File: src/rtl/uart_tx_fifo.sv
// uart_tx_fifo: UART transmitter with a configurable frame format and a transmit FIFO.
// Queued frames go out back-to-back with no idle clock between them.
// Ports:
//   clk, rst_n   - clock (rising edge), asynchronous active-low reset
//   in_valid     - producer has a byte on in_data
//   in_data      - byte to transmit (DATA_BITS wide)
//   in_ready     - combinational; FIFO not full
//   tx           - serial line, idle high
//   busy         - high while any frame bit is on the line
//   tx_done      - one-cycle pulse on the final clock of each frame's last stop bit
//   fifo_count   - current FIFO occupancy
module uart_tx_fifo #(
  parameter int unsigned CLK_HZ     = 100_000_000,
  parameter int unsigned BAUD       = 115_200,
  parameter int unsigned BAUD_DIV   = CLK_HZ / BAUD,
  parameter int unsigned DATA_BITS  = 8,
  parameter int unsigned PARITY     = 0,
  parameter int unsigned STOP_BITS  = 1,
  parameter int unsigned FIFO_DEPTH = 16
) (
  input  logic                          clk,
  input  logic                          rst_n,
  input  logic                          in_valid,
  input  logic [DATA_BITS-1:0]          in_data,
  output logic                          in_ready,
  output logic                          tx,
  output logic                          busy,
  output logic                          tx_done,
  output logic [$clog2(FIFO_DEPTH):0]   fifo_count
);

  localparam int unsigned PTR_W  = $clog2(FIFO_DEPTH);
  localparam int unsigned CNT_W  = PTR_W + 1;
  localparam int unsigned BAUD_W = $clog2(BAUD_DIV);
  localparam int unsigned BIT_W  = $clog2(DATA_BITS + 1);

  // Elaboration-time parameter checks
  if (BAUD == 0 || CLK_HZ < BAUD) begin : g_bad_rate
    $error("uart_tx_fifo: CLK_HZ must be >= BAUD and BAUD non-zero");
  end
  if (BAUD_DIV < 2) begin : g_bad_div
    $error("uart_tx_fifo: BAUD_DIV must be >= 2");
  end
  if (DATA_BITS < 5 || DATA_BITS > 9) begin : g_bad_data
    $error("uart_tx_fifo: DATA_BITS must be 5..9");
  end
  if (PARITY > 2) begin : g_bad_par
    $error("uart_tx_fifo: PARITY must be 0, 1 or 2");
  end
  if (STOP_BITS < 1 || STOP_BITS > 2) begin : g_bad_stop
    $error("uart_tx_fifo: STOP_BITS must be 1 or 2");
  end
  if (FIFO_DEPTH < 2 || (FIFO_DEPTH & (FIFO_DEPTH - 1)) != 0) begin : g_bad_depth
    $error("uart_tx_fifo: FIFO_DEPTH must be a power of two >= 2");
  end

  typedef enum logic [2:0] {
    S_IDLE,
    S_START,
    S_DATA,
    S_PARITY,
    S_STOP
  } state_e;

  state_e               state_q, state_d;
  logic [BAUD_W-1:0]    baud_q, baud_d;
  logic [BIT_W-1:0]     bit_q, bit_d;
  logic [DATA_BITS-1:0] shreg_q, shreg_d;
  logic                 par_q, par_d;
  logic                 tx_q, tx_d;
  logic                 busy_q, busy_d;
  logic                 done_q, done_d;
  logic [PTR_W-1:0]     wr_ptr_q, wr_ptr_d;
  logic [PTR_W-1:0]     rd_ptr_q, rd_ptr_d;
  logic [CNT_W-1:0]     count_q, count_d;
  logic [DATA_BITS-1:0] mem_q [FIFO_DEPTH];

  logic push_c, pop_c, baud_end_c, last_stop_c;
  logic [DATA_BITS-1:0] head_c;

  assign in_ready    = (count_q != CNT_W'(FIFO_DEPTH));
  assign push_c      = in_valid && in_ready;
  assign baud_end_c  = (baud_q == '0);
  assign last_stop_c = (state_q == S_STOP) && (bit_q == BIT_W'(STOP_BITS - 1));
  assign head_c      = mem_q[rd_ptr_q];
  // A new frame starts from idle, or on the final clock of the previous frame
  assign pop_c       = (count_q != '0) &&
                       ((state_q == S_IDLE) || (last_stop_c && baud_end_c));

  // FIFO storage; contents need no reset
  always_ff @(posedge clk) begin
    if (push_c) begin
      mem_q[wr_ptr_q] <= in_data;
    end
  end

  // FIFO pointers and occupancy
  always_comb begin
    wr_ptr_d = wr_ptr_q;
    rd_ptr_d = rd_ptr_q;
    count_d  = count_q;
    if (push_c) begin
      wr_ptr_d = wr_ptr_q + PTR_W'(1);
    end
    if (pop_c) begin
      rd_ptr_d = rd_ptr_q + PTR_W'(1);
    end
    case ({push_c, pop_c})
      2'b10:   count_d = count_q + CNT_W'(1);
      2'b01:   count_d = count_q - CNT_W'(1);
      default: count_d = count_q;
    endcase
  end

  // Frame sequencer: next state and line outputs
  always_comb begin
    state_d = state_q;
    baud_d  = baud_end_c ? baud_q : baud_q - BAUD_W'(1);
    bit_d   = bit_q;
    shreg_d = shreg_q;
    par_d   = par_q;
    tx_d    = tx_q;
    busy_d  = busy_q;
    done_d  = 1'b0;

    case (state_q)
      S_IDLE: begin
        tx_d   = 1'b1;
        busy_d = 1'b0;
      end
      S_START: begin
        if (baud_end_c) begin
          state_d = S_DATA;
          baud_d  = BAUD_W'(BAUD_DIV - 1);
          bit_d   = '0;
          tx_d    = shreg_q[0];
          shreg_d = shreg_q >> 1;
        end
      end
      S_DATA: begin
        if (baud_end_c) begin
          baud_d = BAUD_W'(BAUD_DIV - 1);
          if (bit_q == BIT_W'(DATA_BITS - 1)) begin
            bit_d = '0;
            if (PARITY != 0) begin
              state_d = S_PARITY;
              tx_d    = par_q;
            end else begin
              state_d = S_STOP;
              tx_d    = 1'b1;
            end
          end else begin
            bit_d   = bit_q + BIT_W'(1);
            tx_d    = shreg_q[0];
            shreg_d = shreg_q >> 1;
          end
        end
      end
      S_PARITY: begin
        if (baud_end_c) begin
          state_d = S_STOP;
          baud_d  = BAUD_W'(BAUD_DIV - 1);
          bit_d   = '0;
          tx_d    = 1'b1;
        end
      end
      S_STOP: begin
        tx_d = 1'b1;
        // Registered pulse lands on the last clock of the last stop bit
        if (last_stop_c && baud_q == BAUD_W'(1)) begin
          done_d = 1'b1;
        end
        if (baud_end_c) begin
          if (last_stop_c) begin
            state_d = S_IDLE;
            busy_d  = 1'b0;
          end else begin
            bit_d  = bit_q + BIT_W'(1);
            baud_d = BAUD_W'(BAUD_DIV - 1);
          end
        end
      end
      default: begin
        state_d = S_IDLE;
        tx_d    = 1'b1;
        busy_d  = 1'b0;
      end
    endcase

    // Pop overrides the idle/stop decisions above and starts a fresh frame
    if (pop_c) begin
      state_d = S_START;
      baud_d  = BAUD_W'(BAUD_DIV - 1);
      bit_d   = '0;
      tx_d    = 1'b0;
      busy_d  = 1'b1;
      shreg_d = head_c;
      par_d   = (PARITY == 1) ? ~^head_c : ^head_c;
    end
  end

  // State registers
  always_ff @(posedge clk or negedge rst_n) begin
    if (!rst_n) begin
      state_q  <= S_IDLE;
      baud_q   <= '0;
      bit_q    <= '0;
      shreg_q  <= '0;
      par_q    <= 1'b0;
      tx_q     <= 1'b1;
      busy_q   <= 1'b0;
      done_q   <= 1'b0;
      wr_ptr_q <= '0;
      rd_ptr_q <= '0;
      count_q  <= '0;
    end else begin
      state_q  <= state_d;
      baud_q   <= baud_d;
      bit_q    <= bit_d;
      shreg_q  <= shreg_d;
      par_q    <= par_d;
      tx_q     <= tx_d;
      busy_q   <= busy_d;
      done_q   <= done_d;
      wr_ptr_q <= wr_ptr_d;
      rd_ptr_q <= rd_ptr_d;
      count_q  <= count_d;
    end
  end

  assign tx         = tx_q;
  assign busy       = busy_q;
  assign tx_done    = done_q;
  assign fifo_count = count_q;

endmodule

File: config.mk
export PLATFORM = asap7
export DESIGN_NAME = uart_tx_fifo
export DESIGN_NICKNAME = d
export VERILOG_FILES = /design/src/rtl/uart_tx_fifo.sv
export SDC_FILE = /design/constraint.sdc
export NUM_CORES = 1
export LEC_CHECK = 0
export BUFFER_PORTS_ARGS = -buffer_cell BUFx3_ASAP7_75t_R
export CELL_PAD_IN_SITES_DETAIL_PLACEMENT = 1
export CELL_PAD_IN_SITES_GLOBAL_PLACEMENT = 1
export CORE_UTILIZATION = 40
export CORNER = BC
export DETAILED_ROUTE_END_ITERATION = 7
export GPL_ROUTABILITY_DRIVEN = 0
export PLACE_DENSITY_LB_ADDON = 0.2
export SLEW_MARGIN = 20
export SYNTH_ARGS = -nofsm -noshare
export SYNTH_HDL_FRONTEND = slang
export SYNTH_SLANG_ARGS = --single-unit
File: constraint.sdc
# times in ps, capacitances in fF
create_clock -name clk -period 530 [get_ports clk]
set_input_delay 106 -clock clk [delete_from_list [all_inputs] [get_ports clk]]
set_output_delay 106 -clock clk [all_outputs]
set_load 5 [all_outputs]
==> impl_metrics.env, run 1 <==
export IMPL_status="completed"
export IMPL_reg2reg_slack_ps=222
export IMPL_pwr_share_seq_pct=47.9
export IMPL_grt_use_total_pct=7.731
export IMPL_layout_area_overhead_vs_synth_pct=5.289
export IMPL_rsz0062_at_grt="false"
export IMPL_clock_latency_ps=66
export IMPL_period_needed_ps=308.2
export IMPL_vdd_drop_max_v=0.003462
export IMPL_maxSlewViolCount=0
export IMPL_die_x_um=19.49
export IMPL_cts_hold_buf=0
export IMPL_hp_start="fifo_count[4]"
export IMPL_hold_viol=0
export IMPL_async_reset_ff_share_pct=24.26
export IMPL_yosys_warnings=1
export IMPL_power_share_clock_pct=21.4
export IMPL_skew_ps=5.593
export IMPL_setup_tns_ps=0
export IMPL_grt_pass1_wl_um=3729
export IMPL_cp_data_required_time_ps=588
export IMPL_grt_pass1_vias=7119
export IMPL_critPathLaunchType="flip-flop"
export IMPL_relSlewSlack_pct=33.13
export IMPL_syn_avg_cell_area_um2=0.1291
export IMPL_root_buffer="BUFx4"
export IMPL_antennaDiodeCount=0
export IMPL_yosys_register_bits=169
export IMPL_postCtsSetupBuffers=0
export IMPL_critPathKind="flip-flop to flip-flop"
export IMPL_grt_max_degree=44
export IMPL_gr_total_overflow=0
export IMPL_maxCapViolations=0
export IMPL_clk_pin_slew_ps=13
export IMPL_end_kind="flip-flop"
export IMPL_tritoncts="built"
export IMPL_syn_area_um2=122.4
export IMPL_core_um2=301.4
export IMPL_firstDrtPassIters=3
export IMPL_numCtsBuffers=17
export IMPL_drive_gt1_share_pct=21.53
export IMPL_die_area_um2=379.9
export IMPL_reg2reg_from="rd_ptr_q[0]"
export IMPL_h_tree_depth=4
export IMPL_dpl_cell_area_um2=123.5
export IMPL_nFillCells=1891
export IMPL_reg2reg_to="shreg_q[6]"
export IMPL_min_to="fifo_count[4]"
export IMPL_avgRoutedWirePerCell_um=2.176
export IMPL_seq_area_frac_synth_pct=43.19
export IMPL_area_sequential_um2=52.87
export IMPL_drtIter0Drc=163
export IMPL_start_util_pct=40.61
export IMPL_swShare_pct=30.47
export IMPL_p_sw_mw=0.6413
export IMPL_rows=64
export IMPL_worst_pin_slew_ps=214.0
export IMPL_min_path_cells=1
export IMPL_synth_ff_type="DFFHQNx1"
export IMPL_dr_total_vias=7749
export IMPL_cts_resized=0
export IMPL_ant_nets=0
export IMPL_pwr_share_comb_pct=30.7
export IMPL_synth_distinct_cells=36
export IMPL_leakagePower_nw=76.97
export IMPL_mostFrequentLayoutCells="128 x DFFHQNx1, 114 x NAND2x1, 108 x AO21x1"
export IMPL_hold_path_class="flip-flop to flip-flop"
export IMPL_cts_sinks=169
export IMPL_drc=0
export IMPL_die_h_um=19.49
export IMPL_crit_fanout=40
export IMPL_via_per_inst=7.083
export IMPL_r2r_cells=7
export IMPL_multi_input_area_um2=58.63
export IMPL_io_pins=20
export IMPL_portBuffers=19
export IMPL_final_common_cell="DFFHQNx1"
export IMPL_p_per_area_nw_per_um2=16330
export IMPL_dp_hpwl_um=1558
export IMPL_setup_violations=0
export IMPL_intPower_mw=1.463
export IMPL_min_period_over_period_pct=58.16
export IMPL_postRouteWirelength_um=2380
export IMPL_postLayoutCellArea_um2=128.9
export IMPL_fin_nets=966
export IMPL_netlist_instances=948
export IMPL_arrival_ps=366
export IMPL_clockBufferDepth=2
export IMPL_fmax_mhz=3244
[synthesized netlist by cell type (all sizes together), types with 2 or more instances]
| cell type | n | area, um2 |
|---|---|---|
| OA211 | 67 | 7.815 |
| NAND2 | 115 | 10.12 |
| AO22 | 7 | 0.9185 |
| AO32 | 2 | 0.2333 |
| INV | 99 | 4.345 |
| DFFASRHQN | 41 | 15.54 |
| AND5 | 5 | 0.9331 |
| OAI21 | 3 | 0.3499 |
| DFFHQN | 128 | 37.32 |
| OR4 | 4 | 0.4082 |
| OR5 | 2 | 0.2333 |
| OR2 | 9 | 0.7873 |
| BUF | 76 | 6.517 |
| XNOR2 | 16 | 2.610 |
| AND3 | 27 | 2.362 |
| OA21 | 41 | 4.184 |
| NOR2 | 103 | 9.010 |
| AOI21 | 10 | 1.166 |
| OR3 | 49 | 4.287 |
| AND4 | 14 | 1.443 |
| AND2 | 16 | 1.458 |
| NAND3 | 2 | 0.4520 |
| AO21 | 110 | 9.652 |
[cells by family after synthesis]
group	after synthesis	synth area share, %
adder cells (fa/ha/maj)	1	0.1668
AND/OR/NAND/NOR	346	25.73
XOR/XNOR	16	2.132
AO/OA/AOI/OAI	240	19.87
other	1	0.03574
buffers and inverters	175	8.874
flip-flops	169	43.19
[critical path, stage by stage (launching register included)]
cell and delay, ps:
DFFASRHQNx1 125, BUFx6f 40, NAND2x1 9, OA211x2 29
OR3x1 21, AND3x1 13, OR3x1 19, OA211x2 27
[area by class of cell]
class                      instances  share of cell area, %
multi-input combinational        603                  45.49
sequential                       169                  41.02
clock buffer                      22                  3.609
inverter                          99                  3.371
tap                              128                  2.896
timing repair buffer              23                  1.652
tie                               41                  1.392
clock inverter                     9                 0.5657
[stage by stage]
step / power [mW] / worst slack, ps / hold WS (ps) / std cells / util, %
floorplan: 1.610 / 262.5 / 41.73 / 988 / -
global placement: 1.668 / 222.8 / 43.04 / 1063 / 40.97
detailed placement: 1.671 / 221.6 / 43.43 / 1063 / 40.97
CTS: 2.117 / 227.0 / 43.73 / 1094 / 42.76
global route: 2.173 / 214.0 / 45.07 / 1094 / 42.76
finish: 2.105 / 221.8 / 43.64 / 1094 / 42.76
[metal layers]
metal	global-route usage [%]	routed length (um)	vias to the layer above	part of all wire (%)
M1	-	-	3094	-
M2	18.90	1091	4411	46
M3	15.35	1158	214	49
M4	1.664	94	30	3.9
M5	1.738	35	0	1.5
M6	0	0	0	0
M7	0	0	-	0
[power by group through the flow]
stage | clock, mW | sequential, mW | combinational, mW
floorplan | 0 | 0.993 | 0.617
global placement | 0 | 1.03 | 0.643
detailed placement | 0 | 1.02 | 0.648
CTS | 0.456 | 1.01 | 0.651
global route | 0.469 | 1.02 | 0.682
finish | 0.450 | 1.01 | 0.647
[how the worst max path moves through the flow]
stage / to / slack (ps) / startpoint / depth (start not counted)
6_report: shreg_q[6] / 222 / rd_ptr_q[0] / 7
5_1_grt: shreg_q[6] / 214 / rd_ptr_q[0] / 7
4_1_cts: fifo_count[4] / 227 / baud_q[1] / 8
3_5_place_dp: mem_q[10][3] / 222 / in_valid / 7
3_3_place_gp: mem_q[10][2] / 223 / in_valid / 7
2_1_floorplan: fifo_count[4] / 263 / in_valid / 8
[state kept, by name (all words and copies together) (netlist names)]
name,flops
tx_done,1
state_q,3
baud_q,10
tx,1
rd_ptr_q,4
bit_q,4
shreg_q,8
fifo_count,5
busy,1
mem_q,128
wr_ptr_q,4
Power figures use the tool's default switching activity.
==> run 2, diff against run 1 <==
==> constraint.sdc (replaced) <==
# times in ps, capacitances in fF
create_clock -name clk -period 250 [get_ports clk]
set_input_delay 50 -clock clk [delete_from_list [all_inputs] [get_ports clk]]
set_output_delay 50 -clock clk [all_outputs]
set_load 5 [all_outputs]
==> run 2 against run 1 <==
  * Final area increased by 4.8%
  * Clock skew increased by 0.66 ps
  * Routed wire length increased by 1.6%
  * Clock power increased by 130%
  * Via count increased by 2.8%
  * Flip-flop and latch count unchanged
  * Critical path type unchanged
  * Largest cell class unchanged
==> impl_metrics.env, run 2 (same netlist as run 1, synthesis figures left out) <==
export IMPL_io_pins=20
export IMPL_status="completed"
export IMPL_final_common_cell="DFFHQNx1"
export IMPL_core_um2=301.4
export IMPL_largest_register_ffs=128
export IMPL_crit_fanout=4
export IMPL_h_tree_depth=4
export IMPL_vdd_drop_max_v=0.007046
export IMPL_avgRoutedWirePerCell_um=2.122
export IMPL_wl_m3_um=1230
export IMPL_die_h_um=19.49
export IMPL_start_util_pct=40.61
export IMPL_critPathLaunchType="flip-flop"
export IMPL_gr_total_overflow=0
export IMPL_relSlewSlack_pct=65.29
export IMPL_hold_path_class="input pin to async pin"
export IMPL_rows=64
export IMPL_cts_hold_buf=1
export IMPL_drive_gt1_share_pct=25.02
export IMPL_mostFrequentLayoutCells="128 x DFFHQNx1, 114 x NAND2x1, 108 x AO21x1"
export IMPL_portBuffers=19
export IMPL_die_area_um2=379.9
export IMPL_fin_nets=1010
export IMPL_leakagePower_nw=83.09
export IMPL_firstDrtPassIters=3
export IMPL_antennaDiodeCount=0
export IMPL_layout_area_overhead_vs_synth_pct=10.33
export IMPL_fmax_mhz=4117
export IMPL_postRouteWirelength_um=2417
export IMPL_rsz0062_at_grt="false"
export IMPL_min_period_over_period_pct=97.15
export IMPL_arrival_ps=292
export IMPL_clockBufferDepth=2
export IMPL_postLayoutCellArea_um2=135.0
export IMPL_via_per_inst=6.991
export IMPL_final_cells=1139
export IMPL_ant_nets=0
export IMPL_grt_pass1_vias=7459
export IMPL_cts_resized=0
export IMPL_dr_total_vias=7963
export IMPL_grt_max_degree=42
export IMPL_end_kind="flip-flop"
export IMPL_fin_util_pct=44.80
export IMPL_period_needed_ps=242.9
export IMPL_maxCapViolations=0
export IMPL_dp_cells=1106
export IMPL_drtIter0Drc=176
export IMPL_p_per_area_nw_per_um2=33850
export IMPL_worst_pin_slew_ps=111.1
export IMPL_largest_register="mem_q"
export IMPL_clk_pin_slew_ps=14
export IMPL_die_x_um=19.49
export IMPL_cts_sinks=169
export IMPL_hold_viol=0
export IMPL_tritoncts="built"
export IMPL_postCtsSetupBuffers=0
export IMPL_cp_data_required_time_ps=300
export IMPL_m4WireLength_um=81
export IMPL_numCtsBuffers=17
export IMPL_grt_use_total_pct=7.822
export IMPL_grt_pass1_wl_um=3795
export IMPL_root_buffer="BUFx4"
export IMPL_reg_top3="mem_q (128), baud_q (10), shreg_q (8)"
export IMPL_critPathKind="flip-flop to flip-flop"
export IMPL_skew_ps=6.249
export IMPL_drt_m2_wl_um=1076
export IMPL_clock_latency_ps=66
export IMPL_drc=0
export IMPL_maxSlewViolCount=0
export IMPL_dp_hpwl_um=1596
export IMPL_setup_violations=0
export IMPL_dpl_cell_area_um2=127.5
run 2: changes by cell type in the layout (fill, tap and decap cells not counted), moves of 2 or more:
| cell | delta |
|---|---|
| BUFx3 | +39 |
| BUFx6f | +4 |
| CKINVDCx5p33 | +2 |
| CKINVDCx6p67 | +2 |
| CKINVDCx8 | +3 |
| INVx3 | -5 |
| INVx5 | -3 |
| INVx6 | +4 |
run 2: where the power goes:
group	leakage, nW	switching (mW)	internal [mW]
Sequential	24.0	0.354	1.76
Combinational	53.5	0.593	0.826
Clock	5.60	0.492	0.546
Total	83.1	1.44	3.13
run 2: metal layers:
| layer | global-route usage (%) | vias to the layer above | part of all wire [%] |
|---|---|---|---|
| M1 | - | 3183 | - |
| M2 | 18.38 | 4580 | 45 |
| M3 | 16.42 | 178 | 51 |
| M4 | 1.552 | 22 | 3.4 |
| M5 | 1.536 | 0 | 1.2 |
| M6 | 0 | 0 | 0 |
| M7 | 0 | - | 0 |
run 2: cell type report:
type	instances	area, um2
well taps	128	3.732
multi-input cells	603	58.63
clock buffers	20	4.359
inverters	99	4.345
flip-flops and latches	169	52.87
fillers	1865	166.4
tie cells	41	1.793
repair buffers	67	6.197
clock inverters	12	3.120
run 2: critical path: stages, from the launching register on:
cell and delay, ps:
DFFASRHQNx1 42, AND5x1 25, OR5x1 37, OAI21x1 15, AND2x4 16, FAx1 22
OR4x1 30, INVx1 7, AO21x2 16, XNOR2x1 15
run 2: path summary, 6_finish.rpt:
kind                          startpoint       endpoint  slack (ps)  cells after the start
setup / recovery           fifo_count[2]  fifo_count[4]           7                      9
hold / removal                     rst_n        tx_done           7                      2
setup reg to reg           fifo_count[2]  fifo_count[4]           7                      9
hold reg to reg             mem_q[14][1]   mem_q[14][1]          45                      2
max in group asynchronous          rst_n             tx         193                      2
min in group clk              in_data[6]    mem_q[2][6]           9                      2
run 2: through the flow:
| stage | hold slack [ps] | setup slack, ps | TNS (ps) | total power [mW] |
|---|---|---|---|---|
| finish | 6.924 | 7.120 | 0 | 4.571 |
| global placement | 44.70 | 10.64 | 0 | 3.557 |
| detailed placement | 44.97 | 9.656 | 0 | 3.566 |
| floorplan | 24.21 | -12.98 | -13.64 | 3.412 |
| CTS | 9.519 | 7.891 | 0 | 4.594 |
| global route | 7.475 | 1.198 | 0 | 4.712 |
==> run 3, diff against run 2 <==
--- a/config.mk
+++ b/config.mk
@@ -10,6 +10,7 @@
 export CELL_PAD_IN_SITES_GLOBAL_PLACEMENT = 1
 export CORE_UTILIZATION = 40
 export CORNER = BC
+export CTS_CLUSTER_DIAMETER = 8
 export DETAILED_ROUTE_END_ITERATION = 7
 export GPL_ROUTABILITY_DRIVEN = 0
 export PLACE_DENSITY_LB_ADDON = 0.2
==> constraint.sdc (replaced) <==
# times in ps, capacitances in fF
create_clock -name clk -period 226 [get_ports clk]
set_input_delay 45.2 -clock clk [delete_from_list [all_inputs] [get_ports clk]]
set_output_delay 45.2 -clock clk [all_outputs]
set_load 5 [all_outputs]
==> run 3 against run 2 <==
  * Final area rose by 4.0%
  * Routed wire length rose by 7.9%
  * Clock power rose by 6%
  * Non-clock buffer count rose by 46
  * Critical path depth did not move
  * The flow now finishes with violations (negative hold slack, negative setup slack)
  * Maximum frequency rose by 0.66%
  * Combinational power rose by 24%
  * Worst setup slack got worse by 22 ps
  * Clock-buffer cell count rose by 5
==> impl_metrics.env, run 3 (same netlist as run 1, synthesis figures left out) <==
export IMPL_hold_path_class="input pin to async pin"
export IMPL_firstDrtPassIters=4
export IMPL_grt_pass1_vias=7464
export IMPL_grt_use_total_pct=8.000
export IMPL_grt_pass1_wl_um=3903
export IMPL_reg_top3="mem_q (128), baud_q (10), shreg_q (8)"
export IMPL_dp_hpwl_um=1674
export IMPL_min_period_over_period_pct=106.8
export IMPL_drive_gt1_share_pct=31.25
export IMPL_root_buffer="BUFx4"
export IMPL_end_kind="flip-flop"
export IMPL_portBuffers=19
export IMPL_hold_viol=1
export IMPL_mostFrequentLayoutCells="128 x DFFHQNx1, 112 x NAND2x1, 108 x AO21x1"
export IMPL_antennaDiodeCount=0
export IMPL_setup_violations=28
export IMPL_holdWs_ps=-0.8345
export IMPL_cp_data_required_time_ps=276
export IMPL_vdd_drop_max_v=0.009177
export IMPL_core_um2=301.4
export IMPL_tritoncts="built"
export IMPL_numCtsBuffers=17
export IMPL_dpl_cell_area_um2=130.7
export IMPL_worst_pin_slew_ps=117.3
export IMPL_h_tree_depth=4
export IMPL_skew_ps=5.037
export IMPL_cts_sinks=169
export IMPL_arrival_ps=291
export IMPL_layout_setup_ws_ps=-15.30
export IMPL_reg2reg_to="fifo_count[4]"
export IMPL_crit_fanout=4
export IMPL_maxCapViolations=0
export IMPL_worstPathCellList="AND5x2 > OR5x1 > OAI21x1 > AND2x4 > FAx1 > OR4x1 > INVx1 > AO21x2 > XNOR2x1"
export IMPL_reg2reg_from="fifo_count[4]"
export IMPL_rsz0062_at_grt="true"
export IMPL_fmax_mhz=4144
export IMPL_violations="negative hold slack, negative setup slack"
export IMPL_rows=64
export IMPL_final_common_cell="DFFHQNx1"
export IMPL_leakagePower_nw=91.89
export IMPL_dr_total_vias=8209
export IMPL_start_util_pct=40.61
export IMPL_grt_max_degree=42
export IMPL_clk_pin_slew_ps=13
export IMPL_r2r_cells=9
export IMPL_layout_area_overhead_vs_synth_pct=14.70
export IMPL_fin_nets=1056
export IMPL_postRouteWirelength_um=2609
export IMPL_avgRoutedWirePerCell_um=2.204
export IMPL_largest_register="mem_q"
export IMPL_m4WireLength_um=113
export IMPL_dp_slack_ps=-13.83
export IMPL_via_per_inst=6.933
export IMPL_clock_latency_ps=64
export IMPL_wl_m3_um=1306
export IMPL_die_x_um=19.49
export IMPL_gr_total_overflow=0
export IMPL_reg2reg_slack_ps=-15
export IMPL_critical_path_slowest_cell="DFFASRHQNx1"
export IMPL_clockBufferDepth=2
export IMPL_path_buf_inv=1
export IMPL_drc=0
export IMPL_crit_family="simple AND/OR/NAND/NOR gates"
export IMPL_critPathKind="flip-flop to flip-flop"
export IMPL_relSlewSlack_pct=63.36
export IMPL_drtIter0Drc=204
export IMPL_ant_nets=0
export IMPL_period_needed_ps=241.3
export IMPL_maxSlewViolCount=0
export IMPL_io_pins=20
export IMPL_largest_register_ffs=128
export IMPL_postLayoutCellArea_um2=140.4
export IMPL_die_area_um2=379.9
export IMPL_status="complete, but fails checks"
export IMPL_startpoint="fifo_count[4]"
export IMPL_drt_m2_wl_um=1149
export IMPL_max_stage_delay_ps=45
export IMPL_critPathLaunchType="flip-flop"
export IMPL_p_per_area_nw_per_um2=37050
export IMPL_die_h_um=19.49
## run 3: changes by cell type in the layout (fill, tap and decap cells not counted), sizes merged
cell / delta
CKINVDC: -8
INV: +2
BUF: +51
## run 3: what timing repair did
action | CTS | global route
endpoints found under the hold margin | 40 | 0
setup endpoints to repair | 3 | 65
cloned | 0 | 7
setup buffers | 5 | 9
pin swaps | 7 | 8
resized for setup | 1 | 47
hold buffers | 1 | 0
## run 3: power by group
| group | switching (mW) | internal (mW) |
|---|---|---|
| clock | 0.455 | 0.641 |
| sequential | 0.393 | 1.95 |
| combinational | 0.731 | 1.03 |
## run 3: layer usage
| metal | up-vias | share of wire [%] | track usage, % |
|---|---|---|---|
| M6 | 0 | 0 | 0 |
| M5 | 0 | 1.5 | 1.440 |
| M7 | - | 0 | 0 |
| M3 | 244 | 50 | 16.71 |
| M1 | 3274 | - | - |
| M2 | 4665 | 44 | 18.69 |
| M4 | 26 | 4.3 | 1.930 |
## run 3: how the worst max path moves through the flow
stage	endpoint	slack, ps	depth (start not counted)
after floorplan	fifo_count[4]	-37	11
after global placement	fifo_count[4]	-12	9
after detailed placement	fifo_count[4]	-14	9
after CTS	fifo_count[4]	-14	9
after global routing	fifo_count[4]	-22	9
final	fifo_count[4]	-15	9
## run 3: metrics by stage
stage               total power [mW]  hold WS, ps  TNS (ps)  std cells  utilization (%)
finish                         5.201      -0.8345    -154.1       1184            46.58
global route                   5.359       -3.804    -417.9       1184            46.58
CTS                            5.108        4.734    -35.62       1168            45.45
detailed placement             3.993        44.62    -17.45       1131            43.35
global placement               3.983        44.63    -12.13       1131            43.35
floorplan                      3.774        19.41    -76.39        988                -
## run 3: layout make-up
type | count | area [um2]
well taps | 128 | 3.732
clock buffers | 25 | 5.045
fillers | 1943 | 161.0
inverters | 99 | 4.359
tie cells | 41 | 1.793
clock inverters | 6 | 0.5832
repair buffers | 113 | 11.55
flip-flops and latches | 169 | 52.87
multi-input cells | 603 | 60.46
## run 3: worst register-to-register path, stage delays in order (launching register included)
cell and delay, ps:
DFFASRHQNx1 45, AND5x2 29, OR5x1 34, OAI21x1 14, AND2x4 16, FAx1 21
OR4x1 30, INVx1 7, AO21x2 17, XNOR2x1 15
